[src/rtl/fetch_sequencer.sv]
// fetch_sequencer: demand-driven instruction fetch between the PC register,
// a byte-wide program memory and the instruction decoder. Reads 1-3 bytes at
// pc, hands the assembled instruction to the decoder over valid/ready, then
// pulses either pc_step (by the instruction size) or pc_load (jump target).
//
// state   | meaning
// --------+-------------------------------------------------------------------
// FETCH0  | read opcode byte at pc; divert to HALTED at the instruction boundary
// FETCH1  | read operand byte 1 at pc+1
// FETCH2  | read operand byte 2 at pc+2
// ISSUE   | present the assembled instruction until the decoder accepts
// UPDATE  | single cycle carrying the pc_step or pc_load pulse
// HALTED  | fetch suspended while halt_req stays high
module fetch_sequencer #(
    parameter int ADDR_WIDTH = 9,
    parameter int DATA_WIDTH = 8
) (
    input  logic                  clk,
    input  logic                  rst_n,
    input  logic [ADDR_WIDTH-1:0] pc,
    output logic                  pc_step,
    output logic [1:0]            step_size,
    output logic                  pc_load,
    output logic [ADDR_WIDTH-1:0] load_addr,
    output logic                  mem_rd,
    output logic [ADDR_WIDTH-1:0] mem_addr,
    input  logic                  mem_ready,
    input  logic [DATA_WIDTH-1:0] mem_rdata,
    output logic                  instr_valid,
    input  logic                  instr_ready,
    output logic [DATA_WIDTH-1:0] instr_opcode,
    output logic [DATA_WIDTH-1:0] instr_op1,
    output logic [DATA_WIDTH-1:0] instr_op2,
    output logic [1:0]            instr_size,
    input  logic                  jump_req,
    input  logic [ADDR_WIDTH-1:0] jump_addr,
    input  logic                  halt_req,
    output logic                  halted
);

    typedef enum logic [2:0] {
        S_FETCH0 = 3'd0,
        S_FETCH1 = 3'd1,
        S_FETCH2 = 3'd2,
        S_ISSUE  = 3'd3,
        S_UPDATE = 3'd4,
        S_HALTED = 3'd5
    } state_t;

    state_t                state_q;
    logic [DATA_WIDTH-1:0] opcode_q;
    logic [DATA_WIDTH-1:0] op1_q;
    logic [DATA_WIDTH-1:0] op2_q;
    logic [1:0]            size_q;
    logic                  instr_valid_q;
    logic                  pc_step_q;
    logic [1:0]            step_size_q;
    logic                  pc_load_q;
    logic [ADDR_WIDTH-1:0] load_addr_q;
    logic                  halted_q;

    logic [1:0]            rdata_size_d;
    logic                  mem_rd_d;
    logic [ADDR_WIDTH-1:0] mem_addr_d;

    // Instruction length from the top two bits of the arriving opcode byte;
    // the reserved code 11 is fetched as a single byte.
    always_comb begin
        case (mem_rdata[DATA_WIDTH-1 -: 2])
            2'b01:   rdata_size_d = 2'd2;
            2'b10:   rdata_size_d = 2'd3;
            default: rdata_size_d = 2'd1;
        endcase
    end

    // Read request follows the fetch state combinationally so FETCH0 always
    // uses the pc written at the end of UPDATE; rst_n gating keeps the memory
    // port quiet while reset is held.
    always_comb begin
        mem_rd_d   = 1'b0;
        mem_addr_d = '0;
        if (rst_n) begin
            case (state_q)
                S_FETCH0: begin
                    if (!halt_req) begin
                        mem_rd_d   = 1'b1;
                        mem_addr_d = pc;
                    end
                end
                S_FETCH1: begin
                    mem_rd_d   = 1'b1;
                    mem_addr_d = pc + ADDR_WIDTH'(1);
                end
                S_FETCH2: begin
                    mem_rd_d   = 1'b1;
                    mem_addr_d = pc + ADDR_WIDTH'(2);
                end
                default: begin
                    mem_rd_d   = 1'b0;
                    mem_addr_d = '0;
                end
            endcase
        end
    end

    // Sequencer FSM with registered decoder and PC-control outputs.
    always_ff @(posedge clk or negedge rst_n) begin
        if (!rst_n) begin
            state_q       <= S_FETCH0;
            opcode_q      <= '0;
            op1_q         <= '0;
            op2_q         <= '0;
            size_q        <= 2'd0;
            instr_valid_q <= 1'b0;
            pc_step_q     <= 1'b0;
            step_size_q   <= 2'd1;
            pc_load_q     <= 1'b0;
            load_addr_q   <= '0;
            halted_q      <= 1'b0;
        end else begin
            pc_step_q <= 1'b0;
            pc_load_q <= 1'b0;
            case (state_q)
                S_FETCH0: begin
                    if (halt_req) begin
                        state_q  <= S_HALTED;
                        halted_q <= 1'b1;
                    end else if (mem_ready) begin
                        opcode_q <= mem_rdata;
                        size_q   <= rdata_size_d;
                        op1_q    <= '0;
                        op2_q    <= '0;
                        if (rdata_size_d >= 2'd2) begin
                            state_q <= S_FETCH1;
                        end else begin
                            state_q       <= S_ISSUE;
                            instr_valid_q <= 1'b1;
                        end
                    end
                end
                S_FETCH1: begin
                    if (mem_ready) begin
                        op1_q <= mem_rdata;
                        if (size_q == 2'd3) begin
                            state_q <= S_FETCH2;
                        end else begin
                            state_q       <= S_ISSUE;
                            instr_valid_q <= 1'b1;
                        end
                    end
                end
                S_FETCH2: begin
                    if (mem_ready) begin
                        op2_q         <= mem_rdata;
                        state_q       <= S_ISSUE;
                        instr_valid_q <= 1'b1;
                    end
                end
                S_ISSUE: begin
                    // The jump decision is captured into the UPDATE pulse
                    // itself, so the decoder may drop jump_req after accept.
                    if (instr_ready) begin
                        instr_valid_q <= 1'b0;
                        state_q       <= S_UPDATE;
                        if (jump_req) begin
                            pc_load_q   <= 1'b1;
                            load_addr_q <= jump_addr;
                        end else begin
                            pc_step_q   <= 1'b1;
                            step_size_q <= size_q;
                        end
                    end
                end
                S_UPDATE: begin
                    state_q <= S_FETCH0;
                end
                S_HALTED: begin
                    if (!halt_req) begin
                        state_q  <= S_FETCH0;
                        halted_q <= 1'b0;
                    end
                end
                default: begin
                    state_q <= S_FETCH0;
                end
            endcase
        end
    end

    assign mem_rd       = mem_rd_d;
    assign mem_addr     = mem_addr_d;
    assign instr_valid  = instr_valid_q;
    assign instr_opcode = opcode_q;
    assign instr_op1    = op1_q;
    assign instr_op2    = op2_q;
    assign instr_size   = size_q;
    assign pc_step      = pc_step_q;
    assign step_size    = step_size_q;
    assign pc_load      = pc_load_q;
    assign load_addr    = load_addr_q;
    assign halted       = halted_q;

endmodule

[config.mk]
export PLATFORM = ihp-sg13g2
export DESIGN_NAME = fetch_sequencer
export DESIGN_NICKNAME = d
export VERILOG_FILES = /design/src/rtl/fetch_sequencer.sv
export SDC_FILE = /design/constraint.sdc
export NUM_CORES = 1
export LEC_CHECK = 0
export ABC_AREA = 1
export ABC_CLOCK_PERIOD_IN_PS = 1350
export CAP_MARGIN = 0
export CORE_AREA = 20 20 134 92
export CTS_BUF_LIST = sg13g2_buf_16
export CTS_CLUSTER_DIAMETER = 40
export CTS_CLUSTER_SIZE = 5
export DETAILED_ROUTE_END_ITERATION = 10
export DIE_AREA = 0 0 154 112
export DONT_BUFFER_PORTS = 1
export PLACE_DENSITY = 0.73
export SLEW_MARGIN = 5
export SYNTH_ARGS = -nofsm -noshare
export SYNTH_HDL_FRONTEND = slang
export SYNTH_SLANG_ARGS = --single-unit
[constraint.sdc]
create_clock -name clk -period 1.35 [get_ports clk]
set_input_delay 0.135 -clock clk [delete_from_list [all_inputs] [get_ports clk]]
set_output_delay 0.135 -clock clk [all_outputs]
set_load 0.02 [all_outputs]
==> results_dict.tcl, run 1 <==
set metrics [dict create \
    status "finished, final reports clean" \
    grt_max_degree 49 \
    layout-drive-gt1-share 0.117 \
    cp_slowest_cell "dfrbpq_1" \
    fin_ws_ns 0.0818 \
    crit_buf_inv 3 \
    synth-seq-cells 44 \
    dieWidth_um 154 \
    final_cells 256 \
    total_leakage_power_nw 241 \
    finalInstanceArea_um2 4330 \
    num_rows 18 \
    ys_warn_count 1 \
    crit_required_ns 1.22 \
    finClkSkew_ns 0.00244 \
    cts_num_sinks 44 \
    power_density_nw_per_um2 1280 \
    cts_tree "done" \
    placed_cell_area_um2 3850 \
    cts_buffer_depth 2 \
    layout_commonest_cell "dfrbpq_1" \
    wl_per_cell_um 30.3 \
    finalPower_mw 5.54 \
    ios 83 \
    grt_pass1_vias 1645 \
    n_antenna_cell 0 \
    seq_area_frac_synth 0.568 \
    first_pass_iters 4 \
    clk_pin_slew_ns 0.02 \
    fin_crit_sh 0.939 \
    cp_top_family "buffers and inverters" \
    final_cell_mix "dfrbpq_1 (42), nand2_1 (37), inv_1 (36)" \
    grt_usage 0.0629 \
    drc_errors 0 \
    syn-cell-area_um2 3800 \
    synth_cell_types 26 \
    fin_nets 286 \
    cp_cell_sequence "nor3_2, nand2_1, o21ai_1, buf_2, inv_2, a221oi_1, buf_2" \
    area.sequential_um2 2160 \
    cts_root_buffer "buf_16" \
    htree_num_levels 3 \
    avgSynthCellArea_um2 16.4 \
    routed_wl_um 7770 \
    path_common_cell "buf_2" \
    slowest_delay_ns 0.24 \
    core_area_um2 7740 \
    crit_arrival_ns 1.13 \
    placed_cells 240 \
    floorplan.die_area_um2 17200 \
    rrSetupSlack_ns 0.14 \
    worstMarginPinSlew_ns 0.288 \
    ant_nets 0 \
    critPathMaxFanout 6 \
    clock_latency_ns 0.16 \
    period_minus_slack_ns 1.27 \
    dp_slack_ns 0.122 \
    drv_cap 0 \
    setup_violations 0 \
    dp_hpwl_um 6140 \
    vdd_ir_drop_max_mv 13.2 \
    crit_path_start_kind "register" \
    slew_viol_final 0 \
    drtIter0Drc 92 \
    syn_inst 232 \
    n_tap_cell 0 \
    drv_fanout 0 \
    fillers 419 \
    endpoint_kind "output pin" \
    worstSetupPathType "reg -> out" \
    die_h_um 112 \
    gp_congestion 0.543 \
    fmaxAchievable_mhz 789 \
    multi_input_area_um2 1430 \
    cts_buffers 9 \
    final_util 0.559 \
    antenna_found_initial 0 \
    hold_viol 0 \
    gr-total-overflow 0 \
    area.growth.synth_to_final_pct 14.0 \
    avgViaCountPerCell 6.20 \
    start_util 0.490 \
    syn_nets 264 \
    max_slew_margin 0.885 \
    numPortBuffers 0 \
    via_count 1588 \
    min_path_type "in -> async" \
    ctsHoldBuffers 0 \
    grt_pass1_wl_um 11800 \
]
==> repair_timing <==
action / 4_1_cts / 5_1_grt
pin swaps: 1 / 1
endpoints found under the setup margin: 5 / 9
resized for setup: 1 / 7
endpoints found under the hold margin: 0 / 0
setup buffers: 1 / 2
==> Yosys cell counts, drive strengths merged <==
cell type,n,area (µm²)
nand4,1,10.9
nor2b,3,27.2
nor2,20,156
xnor2,1,14.5
a22oi,5,54.2
mux2,10,181
nand2b,1,9.07
and2,1,9.07
dfrbpq,44,2160
a21o,1,12.7
nand3b,1,12.7
inv,34,189
nor3,7,78.0
a221oi,1,14.5
nand2,41,308
a21oi,23,214
buf,3,30.8
o21ai,30,272
nand3,5,45.4
==> report_power, final <==
part	internal (mW)	switching (mW)	total, mW
registers	2.58	0.601	3.18
logic	0.395	0.596	0.991
clock network	0.976	0.384	1.36
==> registers in the layout (all words and copies together) (netlist names), 2 cells and up <==
signal / flops
instr_size: 2
instr_opcode: 8
instr_op1: 8
step_size: 2
state_q: 3
instr_op2: 8
load_addr: 9
==> worst register-to-register path, delay by kind of cell, from the launching register on <==
family                 cells  stage delay (ns)
and+or+nand+nor            5             0.41
buffers and inverters      3             0.34
DFF                        1             0.24
AOI/OAI and AO/OA          1             0.05
==> path summary, 6_finish.rpt <==
check,to,from,cells past startpoint
min,instr_op2[4],rst_n,0
max reg2reg,instr_op2[0],state_q[0],9
max,mem_addr[0],state_q[0],7
min in group clk,load_addr[0],jump_addr[0],1
min reg2reg,step_size[0],step_size[0],2
max in group asynchronous,state_q[2],rst_n,0
==> metrics by stage <==
step | setup TNS (ns) | hold slack [ns]
global placement | 0 | 0.250
finish | 0 | 0.0771
global route | -0.0405 | 0.0774
detailed placement | 0 | 0.253
CTS | 0 | 0.0817
floorplan | 0 | 0.232
==> metal layers <==
layer   vias to the layer above  global-route usage  share of wire  routed length (µm)
Metal5                        -                   0              0                   0
Metal3                       18               0.113           0.50                3900
Metal1                      850                   -              -                   -
Metal2                      720               0.143           0.49                3790
Metal4                        0                   0         0.0093                  72
==> layout make-up <==
type / count / share of cell area
Multi-Input combinational cell: 151 / 0.331
Clock buffer: 9 / 0.0944
Sequential cell: 44 / 0.499
Timing Repair Buffer: 14 / 0.0273
Clock inverter: 4 / 0.00503
Inverter: 34 / 0.0436
==> cell families after synthesis <==
group                     after synthesis  synth area share
muxes                                  10            0.0478
xor gates and xnor gates                1           0.00382
buffers and inverters                  37            0.0578
DFF                                    44             0.568
AOI/OAI and AO/OA                      60             0.150
and+or+nand+nor                        80             0.173
Note: power is estimated with default switching activity, not from simulation.
==> run 2, diff against run 1 <==
- CORE_AREA: 20 20 134 92 -> 20 20 105 116
- DIE_AREA: 0 0 154 112 -> 0 0 125 136
- PLACE_DENSITY: 0.73 -> 0.72
==> results_dict.tcl, run 2 (synthesized netlist as in run 1, its figures left out) <==
set metrics [dict create \
    crit_required_ns 1.22 \
    fmaxAchievable_mhz 782 \
    cts_num_sinks 44 \
    area.growth.synth_to_final_pct 14.3 \
    crit_path_start_kind "register" \
    drtIter0Drc 93 \
    gp_congestion 0.559 \
    clock_latency_ns 0.16 \
    tns_ns 0 \
    reg2reg_from "state_q[0]" \
    fin_ws_ns 0.0714 \
    regToRegEndpoint "load_addr[0]" \
    dp_slack_ns 0.108 \
    grt_pass1_wl_um 11800 \
    wl_metal2_um 3810 \
    htree_num_levels 3 \
    first_pass_iters 4 \
    gr-total-overflow 0 \
    final_cells 256 \
    fin_crit_sh 0.947 \
    final_cell_mix "dfrbpq_1 (41), nand2_1 (38), inv_1 (36)" \
    vdd_ir_drop_max_mv 4.72 \
    status "finished, final reports clean" \
    finalPower_mw 5.56 \
    power_density_nw_per_um2 1280 \
    period_minus_slack_ns 1.28 \
    via_count 1651 \
    worstMarginPinSlew_ns 0.268 \
    finClkSkew_ns 0.00126 \
    cp_slowest_cell "dfrbpq_2" \
    critPathMaxFanout 7 \
    metal4RoutedLength_um 151 \
    grt_pass1_vias 1683 \
    drv_fanout 0 \
    hold_viol 0 \
    cp_cell_sequence "nor2_2, nand2_2, o21ai_1, buf_2, inv_2, a221oi_1, buf_2" \
    grt_usage 0.0640 \
    drc_errors 0 \
    path_common_cell "buf_2" \
    numPortBuffers 0 \
    num_rows 24 \
    fin_nets 286 \
    cts_buffers 9 \
    cp_top_family "buffers and inverters" \
    rsz0062_at_grt "true" \
    wl_metal3_um 3890 \
    placed_cells 239 \
    cts_root_buffer "buf_16" \
    max_slew_margin 0.893 \
    crit_end "mem_addr[0]" \
    ios 83 \
    drv_cap 0 \
    rrSetupSlack_ns 0.19 \
    routed_wl_um 7850 \
    n_antenna_cell 0 \
    clk_pin_slew_ns 0.02 \
    crit_arrival_ns 1.14 \
    antenna_found_initial 0 \
    largest_reg_flops 9 \
    cp-startpoint "state_q[2]" \
    cts_buffer_depth 2 \
    ctsHoldBuffers 0 \
    layout_commonest_cell "dfrbpq_1" \
    highest_layer "Metal4" \
    floorplan.die_area_um2 17000 \
    core_area_um2 7660 \
    worstSetupPathType "reg -> out" \
    n_tap_cell 0 \
    avgViaCountPerCell 6.45 \
    die_h_um 136 \
    slew_viol_final 0 \
    ant_nets 0 \
    crit_buf_inv 3 \
    crit_cells 7 \
    slowest_delay_ns 0.22 \
    layout-drive-gt1-share 0.129 \
    start_util 0.495 \
    min_path_type "in -> async" \
    endpoint_kind "output pin" \
    worstRegToRegCells 6 \
    wl_per_cell_um 30.7 \
    grt_max_degree 49 \
    setup_violations 0 \
    total_leakage_power_nw 236 \
    whs_ns 0.0790 \
    dp_hpwl_um 6100 \
    cts_tree "done" \
    dieWidth_um 125 \
]
run 2: cell count changes in the layout (fill, tap and decap cells not counted):
cell	delta
dfrbpq_2	+1
nand2_2	-1
dfrbpq_1	-1
buf_4	-1
a21oi_2	+1
nand2_1	+1
nor3_1	-2
nor3_2	+2
buf_2	+1
a21oi_1	-1
run 2: through the flow:
step	area (µm²)	utilization
after floorplan	3800	-
after global placement	3840	0.501
after detailed placement	3840	0.501
after CTS	4290	0.559
after global routing	4340	0.566
final	4340	0.566
run 2: routing by layer:
layer   track usage  up-vias
Metal1            -      847
Metal2        0.153      776
Metal3        0.109       28
Metal4            0        0
Metal5            0        -
run 2: how the worst min path moves through the flow:
stage,from,to,cells after the start
after floorplan,rst_n,halted,0
after global placement,rst_n,instr_opcode[5],0
after detailed placement,rst_n,instr_opcode[5],0
after CTS,rst_n,instr_opcode[5],0
after global routing,rst_n,instr_opcode[0],0
final,rst_n,instr_opcode[4],0
run 2: layout make-up:
cell class / instances / area, µm²
sequential: 44 / 2160
clock buffer: 9 / 408
fill: 407 / 3330
inverter: 34 / 189
clock inverter: 4 / 21.8
multi-input combinational: 151 / 1450
timing repair buffer: 14 / 112
run 2: report_power, final:
part / switching, mW / internal [mW]
Combinational: 0.606 / 0.396
Clock: 0.383 / 0.976
Sequential: 0.608 / 2.59
Total: 1.60 / 3.96
run 2: timing repair:
item                                   4_1_cts  5_1_grt
pin swaps                                    1        1
resized for setup                            1       11
setup buffers                                2        2
setup endpoints to repair                    5       15
endpoints found under the hold margin        0        0
==> run 3, diff against run 2 <==
- CORE_AREA: 20 20 105 116 -> 20 20 106 118
- DIE_AREA: 0 0 125 136 -> 0 0 126 138
- PLACE_DENSITY: 0.72 -> 0.7
==> results_dict.tcl, run 3 (synthesized netlist as in run 1, its figures left out) <==
set metrics [dict create \
    worstSetupPathType "reg -> out" \
    layout-drive-gt1-share 0.100 \
    final_cell_mix "dfrbpq_1 (42), nand2_1 (38), inv_1 (36)" \
    placed_cells 241 \
    core_area_um2 8070 \
    max_slew_margin 0.892 \
    layout_commonest_cell "dfrbpq_1" \
    crit_path_start_kind "register" \
    dp_hpwl_um 6070 \
    critPathMaxFanout 6 \
    cts_num_sinks 44 \
    vdd_ir_drop_max_mv 5.84 \
    setup_violations 0 \
    final_cells 259 \
    htree_num_levels 3 \
    endpoint_kind "output pin" \
    n_antenna_cell 0 \
    num_rows 25 \
    n_tap_cell 0 \
    largest_reg_flops 9 \
    grt_max_degree 49 \
    clock_latency_ns 0.16 \
    grt_usage 0.0624 \
    die_h_um 138 \
    fillers 453 \
    period_minus_slack_ns 1.26 \
    via_count 1606 \
    rsz0062_at_grt "false" \
    numPortBuffers 0 \
    gp_congestion 0.540 \
    dieWidth_um 126 \
    slew_viol_final 0 \
    crit_arrival_ns 1.13 \
    cts_root_buffer "buf_16" \
    area.growth.synth_to_final_pct 14.1 \
    drv_cap 0 \
    fin_nets 289 \
    fmaxAchievable_mhz 793 \
    tns_ns 0 \
    drc_errors 0 \
    routed_wl_um 7750 \
    grt_pass1_vias 1629 \
    rrSetupSlack_ns 0.18 \
    finClkSkew_ns 0.00134 \
    cts_buffer_depth 2 \
    ios 83 \
    reg2reg_from "state_q[0]" \
    regToRegEndpoint "load_addr[3]" \
    cts_tree "done" \
    hold_viol 0 \
    ant_nets 0 \
    start_util 0.470 \
    first_pass_iters 4 \
    worstRegToRegCells 6 \
    gr-total-overflow 0 \
    floorplan.die_area_um2 17400 \
    antenna_found_initial 0 \
    drtIter0Drc 82 \
    wl_per_cell_um 29.9 \
    status "finished, final reports clean" \
    drv_fanout 0 \
    power_density_nw_per_um2 1280 \
    avgViaCountPerCell 6.20 \
    total_leakage_power_nw 259 \
    min_path_type "in -> async" \
    crit_required_ns 1.22 \
    cts_buffers 9 \
    worstMarginPinSlew_ns 0.271 \
    clk_pin_slew_ns 0.02 \
    fin_crit_sh 0.934 \
    grt_pass1_wl_um 11500 \
]
[run 3: changes by cell type in the layout (fill, tap and decap cells not counted), sizes merged]
cell  delta
buf      +3
[run 3: layout make-up]
| cell class | instances | area (µm²) | share of cell area |
|---|---|---|---|
| multi-input combinational | 151 | 1420 | 0.328 |
| clock inverter | 4 | 21.8 | 0.00503 |
| sequential | 44 | 2160 | 0.499 |
| timing repair buffer | 17 | 131 | 0.0302 |
| inverter | 34 | 189 | 0.0436 |
| clock buffer | 9 | 408 | 0.0943 |
[run 3: worst max-delay path: stages (launching register included)]
cell      delay, ns
dfrbpq_1       0.23
nor2_2         0.11
nand2_2        0.11
nand2_2        0.10
inv_2          0.05
a21oi_1        0.10
o21ai_1        0.07
nor2_1         0.19
[run 3: power breakdown]
group	internal (mW)	switching, mW
registers	2.58	0.601
clock network	0.976	0.394
logic	0.401	0.589
[run 3: timing repair]
action,4_1_cts,5_1_grt
pin swaps,1,3
gates resized for setup,1,4
cloned,0,0
setup buffers,2,3
hold buffers,0,0
setup endpoints to repair,6,9
[run 3: how the worst max path moves through the flow]
stage / startpoint / endpoint / slack (ns) / cells past startpoint
floorplan: state_q[2] / mem_addr[7] / 0.21 / 5
global placement: state_q[2] / mem_addr[6] / 0.15 / 6
detailed placement: state_q[2] / mem_addr[6] / 0.09 / 6
CTS: state_q[2] / mem_addr[0] / 0.01 / 7
global route: state_q[1] / mem_addr[0] / 0.003 / 7
finish: state_q[0] / mem_addr[4] / 0.09 / 7
[run 3: metal layers]
| metal | routed length (µm) | vias up | GRT usage |
|---|---|---|---|
| Metal1 | - | 860 | - |
| Metal3 | 3570 | 19 | 0.100 |
| Metal5 | 0 | - | 0 |
| Metal2 | 4070 | 727 | 0.155 |
| Metal4 | 103 | 0 | 0 |
[run 3: per-stage QoR]
| stage | cell area (µm²) | total power [mW] | worst slack [ns] | utilization | hold WS [ns] |
|---|---|---|---|---|---|
| final | 4330 | 5.55 | 0.0885 | 0.536 | 0.0763 |
| after CTS | 4300 | 5.57 | 0.0115 | 0.533 | 0.0867 |
| after global routing | 4330 | 5.81 | 0.00276 | 0.536 | 0.0918 |
| after global placement | 3850 | 4.13 | 0.147 | 0.477 | 0.259 |
| after floorplan | 3800 | 3.81 | 0.213 | - | 0.232 |
| after detailed placement | 3850 | 4.17 | 0.0948 | 0.477 | 0.260 |
